==> src/rtl/lfsr_run_ctrl.sv <==
// lfsr_run_ctrl: sequences a 5-bit Fibonacci LFSR core through a single run of a requested length.
// Ports:
//   clk, nrst           clock (rising edge) and asynchronous active-low reset
//   start, abort        run request (sampled in IDLE) and run cancel (LOAD/RUN)
//   seed_in, len_in     requested seed (0 selects SEED_DEF) and number of output bits
//   sel_in              requested output bit, clamped to WIDTH-1
//   lfsr_state          current contents of the LFSR core
//   lfsr_load/seed/en   core load strobe, seed value and step enable
//   mux_sel, bit_valid  output bit select and qualifier for the muxed bit
//   busy, done          run in progress (LOAD/RUN) and one-cycle completion pulse
//   period_found/out    seed recurrence flag and measured period
//   lockup_err          all-zero state was observed during the run
module lfsr_run_ctrl #(
    parameter int               WIDTH    = 5,
    parameter int               CNT_W    = 16,
    parameter int               SEL_W    = 3,
    parameter logic [WIDTH-1:0] SEED_DEF = WIDTH'(1)
) (
    input  logic             clk,
    input  logic             nrst,
    input  logic             start,
    input  logic             abort,
    input  logic [WIDTH-1:0] seed_in,
    input  logic [CNT_W-1:0] len_in,
    input  logic [SEL_W-1:0] sel_in,
    input  logic [WIDTH-1:0] lfsr_state,
    output logic             lfsr_load,
    output logic [WIDTH-1:0] lfsr_seed,
    output logic             lfsr_en,
    output logic [SEL_W-1:0] mux_sel,
    output logic             bit_valid,
    output logic             busy,
    output logic             done,
    output logic             period_found,
    output logic [CNT_W-1:0] period_out,
    output logic             lockup_err
);
    typedef enum logic [1:0] {IDLE, LOAD, RUN, DONE} state_t;
    localparam logic [SEL_W-1:0] SEL_MAX = SEL_W'(WIDTH - 1);
    state_t           state_q, state_d;
    logic [WIDTH-1:0] seed_q, seed_d;
    logic [CNT_W-1:0] len_q, len_d, k_q, k_d, period_q, period_d;
    logic [SEL_W-1:0] sel_q, sel_d;
    logic             pf_q, pf_d, lockup_q, lockup_d, lock;
    always_comb begin
        lock     = lfsr_state == '0;
        state_d  = state_q;
        seed_d   = seed_q;
        len_d    = len_q;
        sel_d    = sel_q;
        k_d      = k_q;
        pf_d     = pf_q;
        period_d = period_q;
        lockup_d = lockup_q;
        case (state_q)
            IDLE: if (start) begin
                seed_d   = (seed_in == '0) ? SEED_DEF : seed_in;
                len_d    = len_in;
                sel_d    = (sel_in > SEL_MAX) ? SEL_MAX : sel_in;
                k_d      = '0;
                pf_d     = 1'b0;
                period_d = '0;
                lockup_d = 1'b0;
                state_d  = (len_in == '0) ? DONE : LOAD;
            end
            LOAD: state_d = abort ? DONE : RUN;
            RUN: begin
                k_d      = (k_q == '1) ? k_q : k_q + 1'b1;
                lockup_d = lockup_q | lock;
                // k==0 always sees the seed itself, so only later recurrences count
                if (!pf_q && k_q != '0 && lfsr_state == seed_q) begin
                    pf_d     = 1'b1;
                    period_d = k_q;
                end
                if (abort || lock || k_q == len_q - 1'b1) state_d = DONE;
            end
            default: state_d = IDLE;
        endcase
    end
    always_ff @(posedge clk or negedge nrst) begin
        if (!nrst) begin
            state_q  <= IDLE;
            seed_q   <= SEED_DEF;
            len_q    <= '0;
            sel_q    <= '0;
            k_q      <= '0;
            pf_q     <= 1'b0;
            period_q <= '0;
            lockup_q <= 1'b0;
        end else begin
            state_q  <= state_d;
            seed_q   <= seed_d;
            len_q    <= len_d;
            sel_q    <= sel_d;
            k_q      <= k_d;
            pf_q     <= pf_d;
            period_q <= period_d;
            lockup_q <= lockup_d;
        end
    end
    // abort and lock-up must stop the core in the very cycle they are seen
    assign lfsr_en      = state_q == RUN && !abort && !lock;
    assign bit_valid    = lfsr_en;
    assign lfsr_load    = state_q == LOAD;
    assign lfsr_seed    = seed_q;
    assign mux_sel      = sel_q;
    assign busy         = state_q == LOAD || state_q == RUN;
    assign done         = state_q == DONE;
    assign period_found = pf_q;
    assign period_out   = period_q;
    assign lockup_err   = lockup_q;
endmodule

==> config.mk <==
export PLATFORM = asap7
export DESIGN_NAME = lfsr_run_ctrl
export DESIGN_NICKNAME = d
export VERILOG_FILES = /design/src/rtl/lfsr_run_ctrl.sv
export SDC_FILE = /design/constraint.sdc
export NUM_CORES = 1
export LEC_CHECK = 0
export BUFFER_PORTS_ARGS = -buffer_cell BUFx2_ASAP7_75t_R
export CAP_MARGIN = 20
export CORE_ASPECT_RATIO = 0.7
export CORE_UTILIZATION = 57
export CORNER = TC
export CTS_CLUSTER_SIZE = 14
export DETAILED_ROUTE_END_ITERATION = 16
export GPL_TIMING_DRIVEN = 0
export PLACE_DENSITY = 0.88
export SKIP_CTS_REPAIR_TIMING = 1
export SYNTH_ARGS = -nofsm -noshare
export SYNTH_HDL_FRONTEND = slang
export SYNTH_SLANG_ARGS = --single-unit
export TNS_END_PERCENT = 5
==> constraint.sdc <==
# times in ps, capacitances in fF
create_clock -name clk -period 370 [get_ports clk]
set_clock_uncertainty 15 [all_clocks]
set_input_delay 0 -clock clk [delete_from_list [all_inputs] [get_ports clk]]
set_output_delay 0 -clock clk [all_outputs]
set_load 2 [all_outputs]
-- Word-level counts from Yosys, hierarchy flattened
Cells that the tools add are included.
- flip-flop bits (word level): 60
- output and inout port bits: 31
- input port bits: 33
- word-level logic and storage cells: 59
- $add $sub $neg: 2
- $lt $le $gt $ge: 1
- reductions and logical operators: 21
- mux-type cells: 16
- bitwise operators: 1
- eq/ne operators: 10
- operators with widths (cell ; number):
    $pmux 16 s2 ; 2
    $mux 16 ; 3
    $add 16x1->16 const B ; 1
    $eq 16x16->1 ; 1
    $eq 16x16->1 const B ; 1
    $logic_not 16->1 ; 1
    $reduce_bool 16->1 ; 1
    $sub 16x1->16 const B ; 1
    $logic_not 5->1 ; 2
    $ne 2x2->1 const B ; 4
    $mux 2 ; 3
    $pmux 2 s3 ; 1
    $reduce_and 2->1 ; 3
    $reduce_and 3->1 ; 2
    $eq 5x5->1 ; 1
    $mux 5 ; 1
    $eq 2x2->1 const B ; 2
    $logic_and 1x1->1 ; 4
    $pmux 1 s2 ; 2
    $gt 3x3->1 const B ; 1
    $logic_not 1->1 ; 3
    $logic_or 1x1->1 ; 3
    $mux 1 ; 3
    $mux 3 ; 1
    4 further kinds ; 4

-- Depth between registers and ports, before layout
Gate-level depths: netlist (run 1).
- depth after elaboration: 5
- depth in mapped cells: 8
- gate-level depth less buffers: 6

-- Worst setup path before layout (run 1)
Ideal clock, no wire load.
- kind: register to register
- from: register k_q[1]
- to: register k_q[6]
- library setup time: 18.8 ps
- slack: 34.0 ps
- path buffers: 2
- clock period less this slack: 336.0 ps
- arrival: 302.3 ps
- required time: 336.2 ps
- stages on the path, launching flop included: 9
- path through: DFFASRHQNx1 -> BUFx6f -> OR5x1 -> OR5x1 -> OAI21x1 -> AND2x4 -> BUFx6f -> AO21x1 -> AO21x2
- cells in the longest elaborated chain, start to end: 3
- elaborated cells between the ends (all ways): 6
- classes of those cells: add/sub (1); eq/ne (2); mux (2); reduce/logical (1)
- ends and longest elaborated chain (element ; line ; text):
    from (decl) ; 42 ; logic [CNT_W-1:0] len_q, len_d, k_q, k_d, period_q, period_d;
    from (signal assigned) ; 95 ; k_q <= k_d;
    $add 16x1->16 / $eq 16x16->1 (equally long branches) ; 68 ; k_d = (k_q == '1) ? k_q : k_q + 1'b1;
    $mux 16 / $ne 2x2->1 (equally long branches) ; - ;
    $pmux 16 s2 / $reduce_and 3->1 (equally long branches) ; - ;
Several ways; a longest one is shown, not always the timed one. The select of a mux whose other input is x is not followed.
A chain may end at the register's enable or synchronous reset.

-- Final worst setup path (run 1)
- from: register k_q[6]
- to: register period_q[10] (netlist: period_out[10])
- cells in the longest elaborated chain, start to end: 5
- ends and longest elaborated chain (element ; line ; text):
    $reduce_bool 16->1 ; 71 ; if (!pf_q && k_q != '0 && lfsr_state == seed_q) begin
    $logic_and 1x1->1 (2 in a row) ; 71 ;
    $ne 2x2->1 (no source line) ; - ;
    $reduce_and 3->1 (no source line) ; - ;
    to (signal assigned) ; 97 ; period_q <= period_d;
    to (decl) ; 42 ;
No other way between the ends.

==> results of run 1 <==
==> worst reg2reg max path, stage delays in order (launching register included) <==
cell	delay, ps
DFFASRHQNx1	86
AND4x1	42
AND5x1	44
AND3x1	26
OR5x1	20
BUFx2	29
BUFx2	51
OAI21x1	26
OA21x2	22
==> routing by layer <==
layer | vias to the layer above | GRT usage, %
M7 | - | 0
M6 | 0 | 0
M5 | 0 | 3.571
M4 | 85 | 4.058
M3 | 505 | 20.18
M2 | 2549 | 25.85
M1 | 1674 | -
==> cells in the final DEF (no fill, tap or decap), types with 2 or more instances in the layout <==
cell type and instances:
NAND2x1 9, DFFASRHQNx1 60, NOR2x1 18, OR4x1 9, OR3x1 4, INVx1 54, AND5x1 8, OAI22x1 2
AND3x1 18, AO32x1 6, OAI21x1 21, OR5x1 7, TIEHIx1 60, AND2x2 13, AO21x1 38, XNOR2x2 18
OA21x2 22, BUFx6f 2, XOR2x2 8, BUFx3 7, AND4x1 11, AOI21x1 3, BUFx4 9, AO21x2 2
BUFx2 187, OR2x2 7, BUFx10 2
==> flip-flops by register name, summed over array words and instances, names as in the netlist <==
name / count
k_q: 16
mux_sel: 3
lockup_err: 1
period_out: 16
period_found: 1
lfsr_seed: 5
state_q: 2
len_q: 16
==> synthesized netlist by cell type (all sizes together) <==
cell type and count:
OAI21 21, OAI22 2, AND4 11, OA21 22, AND2 14, AOI21 3
OR5 7, NAND3 1, XNOR2 18, XOR2 8, NAND2 9, NOR2 18
AO21 40, BUF 20, AOI211 1, AND3 18, OR3 4, AND5 9
TIEHI 1, OR4 9, OA221 1, INV 54, DFFASRHQN 60, AO32 6
OR2 7, AO221 1
==> logic make-up (layout without fill, tap and decap cells) <==
group / after synthesis / after routing / synth area share, %
AND/OR/NAND/NOR: 107 / 107 / 20.25
AO/OA/AOI/OAI: 97 / 97 / 19.66
buffers and inverters: 74 / 262 / 7.705
flip-flops: 60 / 60 / 44.19
XOR/XNOR: 26 / 26 / 8.102
other: 1 / 60 / 0.08499
==> area by class of cell <==
| class | count | area (um^2) | share of cell area, % |
|---|---|---|---|
| tie cells | 60 | 2.624 | 3.740 |
| inverters | 54 | 2.362 | 3.366 |
| clock buffers | 16 | 1.793 | 2.556 |
| repair buffers | 172 | 12.64 | 18.01 |
| flip-flops and latches | 60 | 22.74 | 32.41 |
| plain buffers | 20 | 1.604 | 2.285 |
| well taps | 58 | 1.691 | 2.410 |
| multi-input cells | 230 | 24.71 | 35.22 |
==> stage by stage <==
stage	cell area (um^2)	util (%)
after floorplan	54.05	-
after global placement	60.33	68.27
after detailed placement	60.33	68.27
after CTS	62.13	70.30
after global routing	70.17	79.41
final	70.17	79.41
==> how the worst max path moves through the flow <==
stage	startpoint	to	slack, ps	cells after the start
6_report	k_q[6]	period_out[10]	5	8
4_1_cts	k_q[2]	k_q[6]	5	7
3_5_place_dp	k_q[2]	k_q[8]	10	7
2_1_floorplan	k_q[1]	k_q[6]	34	8
5_1_grt	k_q[6]	period_out[11]	1	8
3_3_place_gp	k_q[2]	k_q[8]	12	7
==> power breakdown <==
group	internal (mW)	total (mW)	switching, mW	leakage [nW]
combinational	0.325	0.613	0.288	42.3
sequential	0.268	0.349	0.0815	9.37
clock	0.0854	0.155	0.0693	2.20
total	0.678	1.12	0.439	53.9
==> results.yml, run 1 <==
setup_path:
  r2r-start: "k_q[6]"
  crit_path_end_kind: "register"
  timing.rr.end: "period_out[10]"
  arrival_ps: 409
  slowest_stage: "DFFASRHQNx1"
  r2r_slack_ps: 5
  cp-start-kind: "register"
  crit_buf_inv: 2
  crit_type: "reg -> reg"
  max_stage_delay_ps: 86
  cpLargestDelayFamily: "simple AND/OR/NAND/NOR gates"
  cp.required_ps: 413
  r2r_cells: 8
  cp_common_cell: "BUFx2"
  cp_max_fo: 10
  worstPathCellList: "AND4x1 -> AND5x1 -> AND3x1 -> OR5x1 -> BUFx2 -> BUFx2 -> OAI21x1 -> OA21x2"
routing:
  post_drt_via_cell_ratio: 7.184
  firstDrtPassIters: 4
  initialDrtViolationCount: 78
  m4WireLength_um: 218
  top_layer: "M5"
  wire_per_inst_um: 2.215
  m2Wirelength_um: 425
  antenna_left: 0
  dr_wl_m3_um: 771
  wl_um: 1484
  drc_errors: 0
  routed-via-count: 4813
flow_run:
  drv_cap: 0
power_and_ir_drop:
  ir_worst_vdd_uv: 11330
  cellPowerDensity_nw_per_um2: 15920
  total_power_mw: 1.117
  power_leakage_nw: 53.89
place:
  routabilityCongestion: 0.5664
  post-place-ws_ps: 9.832
  dp_cells: 545
  dp_hpwl_um: 874.3
  portBuffers: 63
die:
  start_util_pct: 58.24
  die_w_um: 13.36
  core_area_um2: 88.37
  die_area_um2: 132.9
  die_h_um: 9.950
  num_rows: 29
  io_pins: 64
clocking:
  clock_sinks: 60
  clk_path_buf_depth: 2
  tritoncts: "built"
  insertion_delay_ps: 64
  cts-root-buf: "BUFx4"
  h-tree-depth: 3
  numCtsBuffers: 9
  clkTransAtPathRegs_ps: 20
synth:
  synth.ff_latch_count: 60
  synthCells: 365
  netlist_area_um2: 51.47
  yosysSeqAreaShare_pct: 44.19
  yosysTopAreaCellShare_pct: 44.19
  yosysWarnings: 1
  synth.area.top_cells: "DFFASRHQNx1 44%, AO21x1 6.5%, XNOR2x2 5.6%, OAI21x1 4.8%, INVx1 4.6%"
  synth_top_cell_by_area: "DFFASRHQNx1"
  synth_area_per_cell_um2: 0.1410
  synth_cell_type_count: 30
layout:
  layout.cells.non_filler: 670
  area_delta_synth_final_pct: 36.35
  drive_gt1_share_pct: 45.92
  n_antenna_cell: 0
  nets: 640
  fillerInstances: 342
sta:
  rsz0062_at_grt: "no"
  fin_crit_ps: 365.4
  finalSetupViolations: 0
  layout_setup_ws_ps: 4.581
  post-route-period-util_pct: 98.76
  fin_setup_tns_ps: 0
  finalHoldViolations: 9
  holdWs_ps: -8.241
  max_clock_freq_ghz: 2.737
  slew-limit-headroom_pct: 15.70
  maxSlewViolCount: 0
  tightest_slew_ps: 269.7
global_routing:
  grt_max_degree: 61
  grt_pass1_wl_um: 1822
  grt.total_usage_pct: 10.87
  grt.overflow.total: 0
  grt_pass1_vias: 3712
status:
  status: "finished, violations left"
  violations: "hold timing"
hold_path:
  hp-class: "in -> async"
Power figures use the tool's default switching activity.
==> run 2: changes to the inputs <==
CORE_ASPECT_RATIO = 0.8   (was 0.7)
==> run 2 against run 1 <==
The run ends with hold timing, setup timing unresolved. Routed wire length is 2.1% higher. Largest power group unchanged. Non-clock buffer count is 8 higher. Combinational power about the same. First-iteration DRC count up 31%. Maximum frequency shrank 1.4%. Sequential share of layout area fell by 0.15 points.
==> results.yml, run 2 (same netlist as run 1, synthesis figures left out) <==
sta:
  post-route-period-util_pct: 100.2
  max_clock_freq_ghz: 2.698
  finalSetupViolations: 1
  fin_crit_ps: 370.6
  finalHoldViolations: 5
  slew-limit-headroom_pct: 54.03
  tightest_slew_ps: 147.1
  holdWs_ps: -12.14
  layout_setup_ws_ps: -0.5884
  maxSlewViolCount: 0
place:
  routabilityCongestion: 0.5916
  portBuffers: 63
  dp_hpwl_um: 827
  dp_cells: 549
global_routing:
  grt.total_usage_pct: 10.01
  grt_pass1_vias: 3668
  grt_max_degree: 61
  grt.overflow.total: 0
  grt_pass1_wl_um: 1727
routing:
  post_drt_via_cell_ratio: 7.138
  firstDrtPassIters: 4
  wire_per_inst_um: 2.221
  routed-via-count: 4868
  wl_um: 1515
  antenna_left: 0
  drc_errors: 0
  initialDrtViolationCount: 102
clocking:
  clkTransAtPathRegs_ps: 34
  clk_path_buf_depth: 2
  cts-root-buf: "BUFx2"
  tritoncts: "built"
  insertion_delay_ps: 66
  h-tree-depth: 3
  clock_sinks: 60
  numCtsBuffers: 9
status:
  violations: "hold timing, setup timing"
  status: "finished, violations left"
die:
  num_rows: 31
  die_h_um: 10.50
  die_area_um2: 132.5
  die_w_um: 12.62
  io_pins: 64
  core_area_um2: 88.59
  start_util_pct: 58.10
setup_path:
  slowest_stage: "DFFASRHQNx1"
  max_stage_delay_ps: 85
  crit_buf_inv: 1
  cp-start-kind: "register"
  cp_common_cell: "OR5x1"
  crit_type: "reg -> reg"
  arrival_ps: 404
  cp_max_fo: 10
  crit_path_end_kind: "register"
  cp.required_ps: 404
  cpLargestDelayFamily: "simple AND/OR/NAND/NOR gates"
  worstPathCellList: "OR5x1 -> OR5x1 -> OAI21x1 -> AND2x4 -> BUFx6f -> AO21x1 -> AO21x2"
layout:
  drive_gt1_share_pct: 46.61
  n_antenna_cell: 0
  nets: 648
  layout.cells.non_filler: 682
  final_cell_mix: "205 x BUFx2, 60 x DFFASRHQNx1, 60 x TIEHIx1"
  final_common_cell: "BUFx2"
  area_delta_synth_final_pct: 37.00
  final_util_pct: 79.59
power_and_ir_drop:
  total_power_mw: 1.100
  cellPowerDensity_nw_per_um2: 15590
  ir_worst_vdd_uv: 7117
  power_leakage_nw: 53.80
flow_run:
  drv_cap: 0
hold_path:
  hp-class: "in -> reg"
==> run 2: tightest hold or removal path, cell delays in order <==
cell and delay [ps]:
BUFx2 15, BUFx2 17, BUFx2 18, AO21x1 20, BUFx2 18
==> run 2: final timing paths <==
| kind | slack [ps] | start | to | cells past startpoint |
|---|---|---|---|---|
| min | -12 | len_in[12] | len_q[12] | 5 |
| max | -0.6 | k_q[3] | k_q[8] | 7 |
| max reg2reg | -0.6 | k_q[3] | k_q[8] | 7 |
| max in group asynchronous | 227 | nrst | k_q[9] | 8 |
| min in group asynchronous | 8 | nrst | k_q[11] | 7 |
| min reg2reg | 42 | period_found | period_found | 1 |
==> run 2: per-stage QoR <==
step	area [um^2]	hold WS (ps)	TNS (ps)	worst slack, ps
final	70.51	-12.14	-0.5884	-0.5884
after detailed placement	60.45	10.87	0	11.19
after floorplan	54.05	-41.67	0	33.96
after global routing	70.51	-13.12	-5.096	-4.425
after CTS	61.94	-63.38	0	3.403
after global placement	60.45	10.55	0	12.33
==> run 2: cell type report <==
type | instances | area, um^2
tie | 60 | 2.624
multi-input combinational | 230 | 24.71
fill | 331 | 18.08
clock inverter | 3 | 0.2333
inverter | 54 | 2.362
clock buffer | 13 | 1.254
sequential | 60 | 22.74
timing repair buffer | 180 | 13.17
buffer | 20 | 1.604
tap | 62 | 1.808
==> run 2: where the power goes <==
part	internal (mW)	total, mW	switching [mW]	leakage (nW)
registers	0.267	0.351	0.0847	9.37
logic	0.329	0.616	0.286	42.8
clock network	0.0573	0.132	0.0749	1.65
total	0.653	1.10	0.446	53.8
==> run 2: layer usage <==
metal / up-vias / track usage (%) / wire [um]
M2: 2501 / 23.39 / 417
M7: - / 0 / 0
M5: 2 / 2.865 / 76
M3: 577 / 19.50 / 796
M6: 0 / 0 / 1
M4: 98 / 3.349 / 222
M1: 1690 / - / -
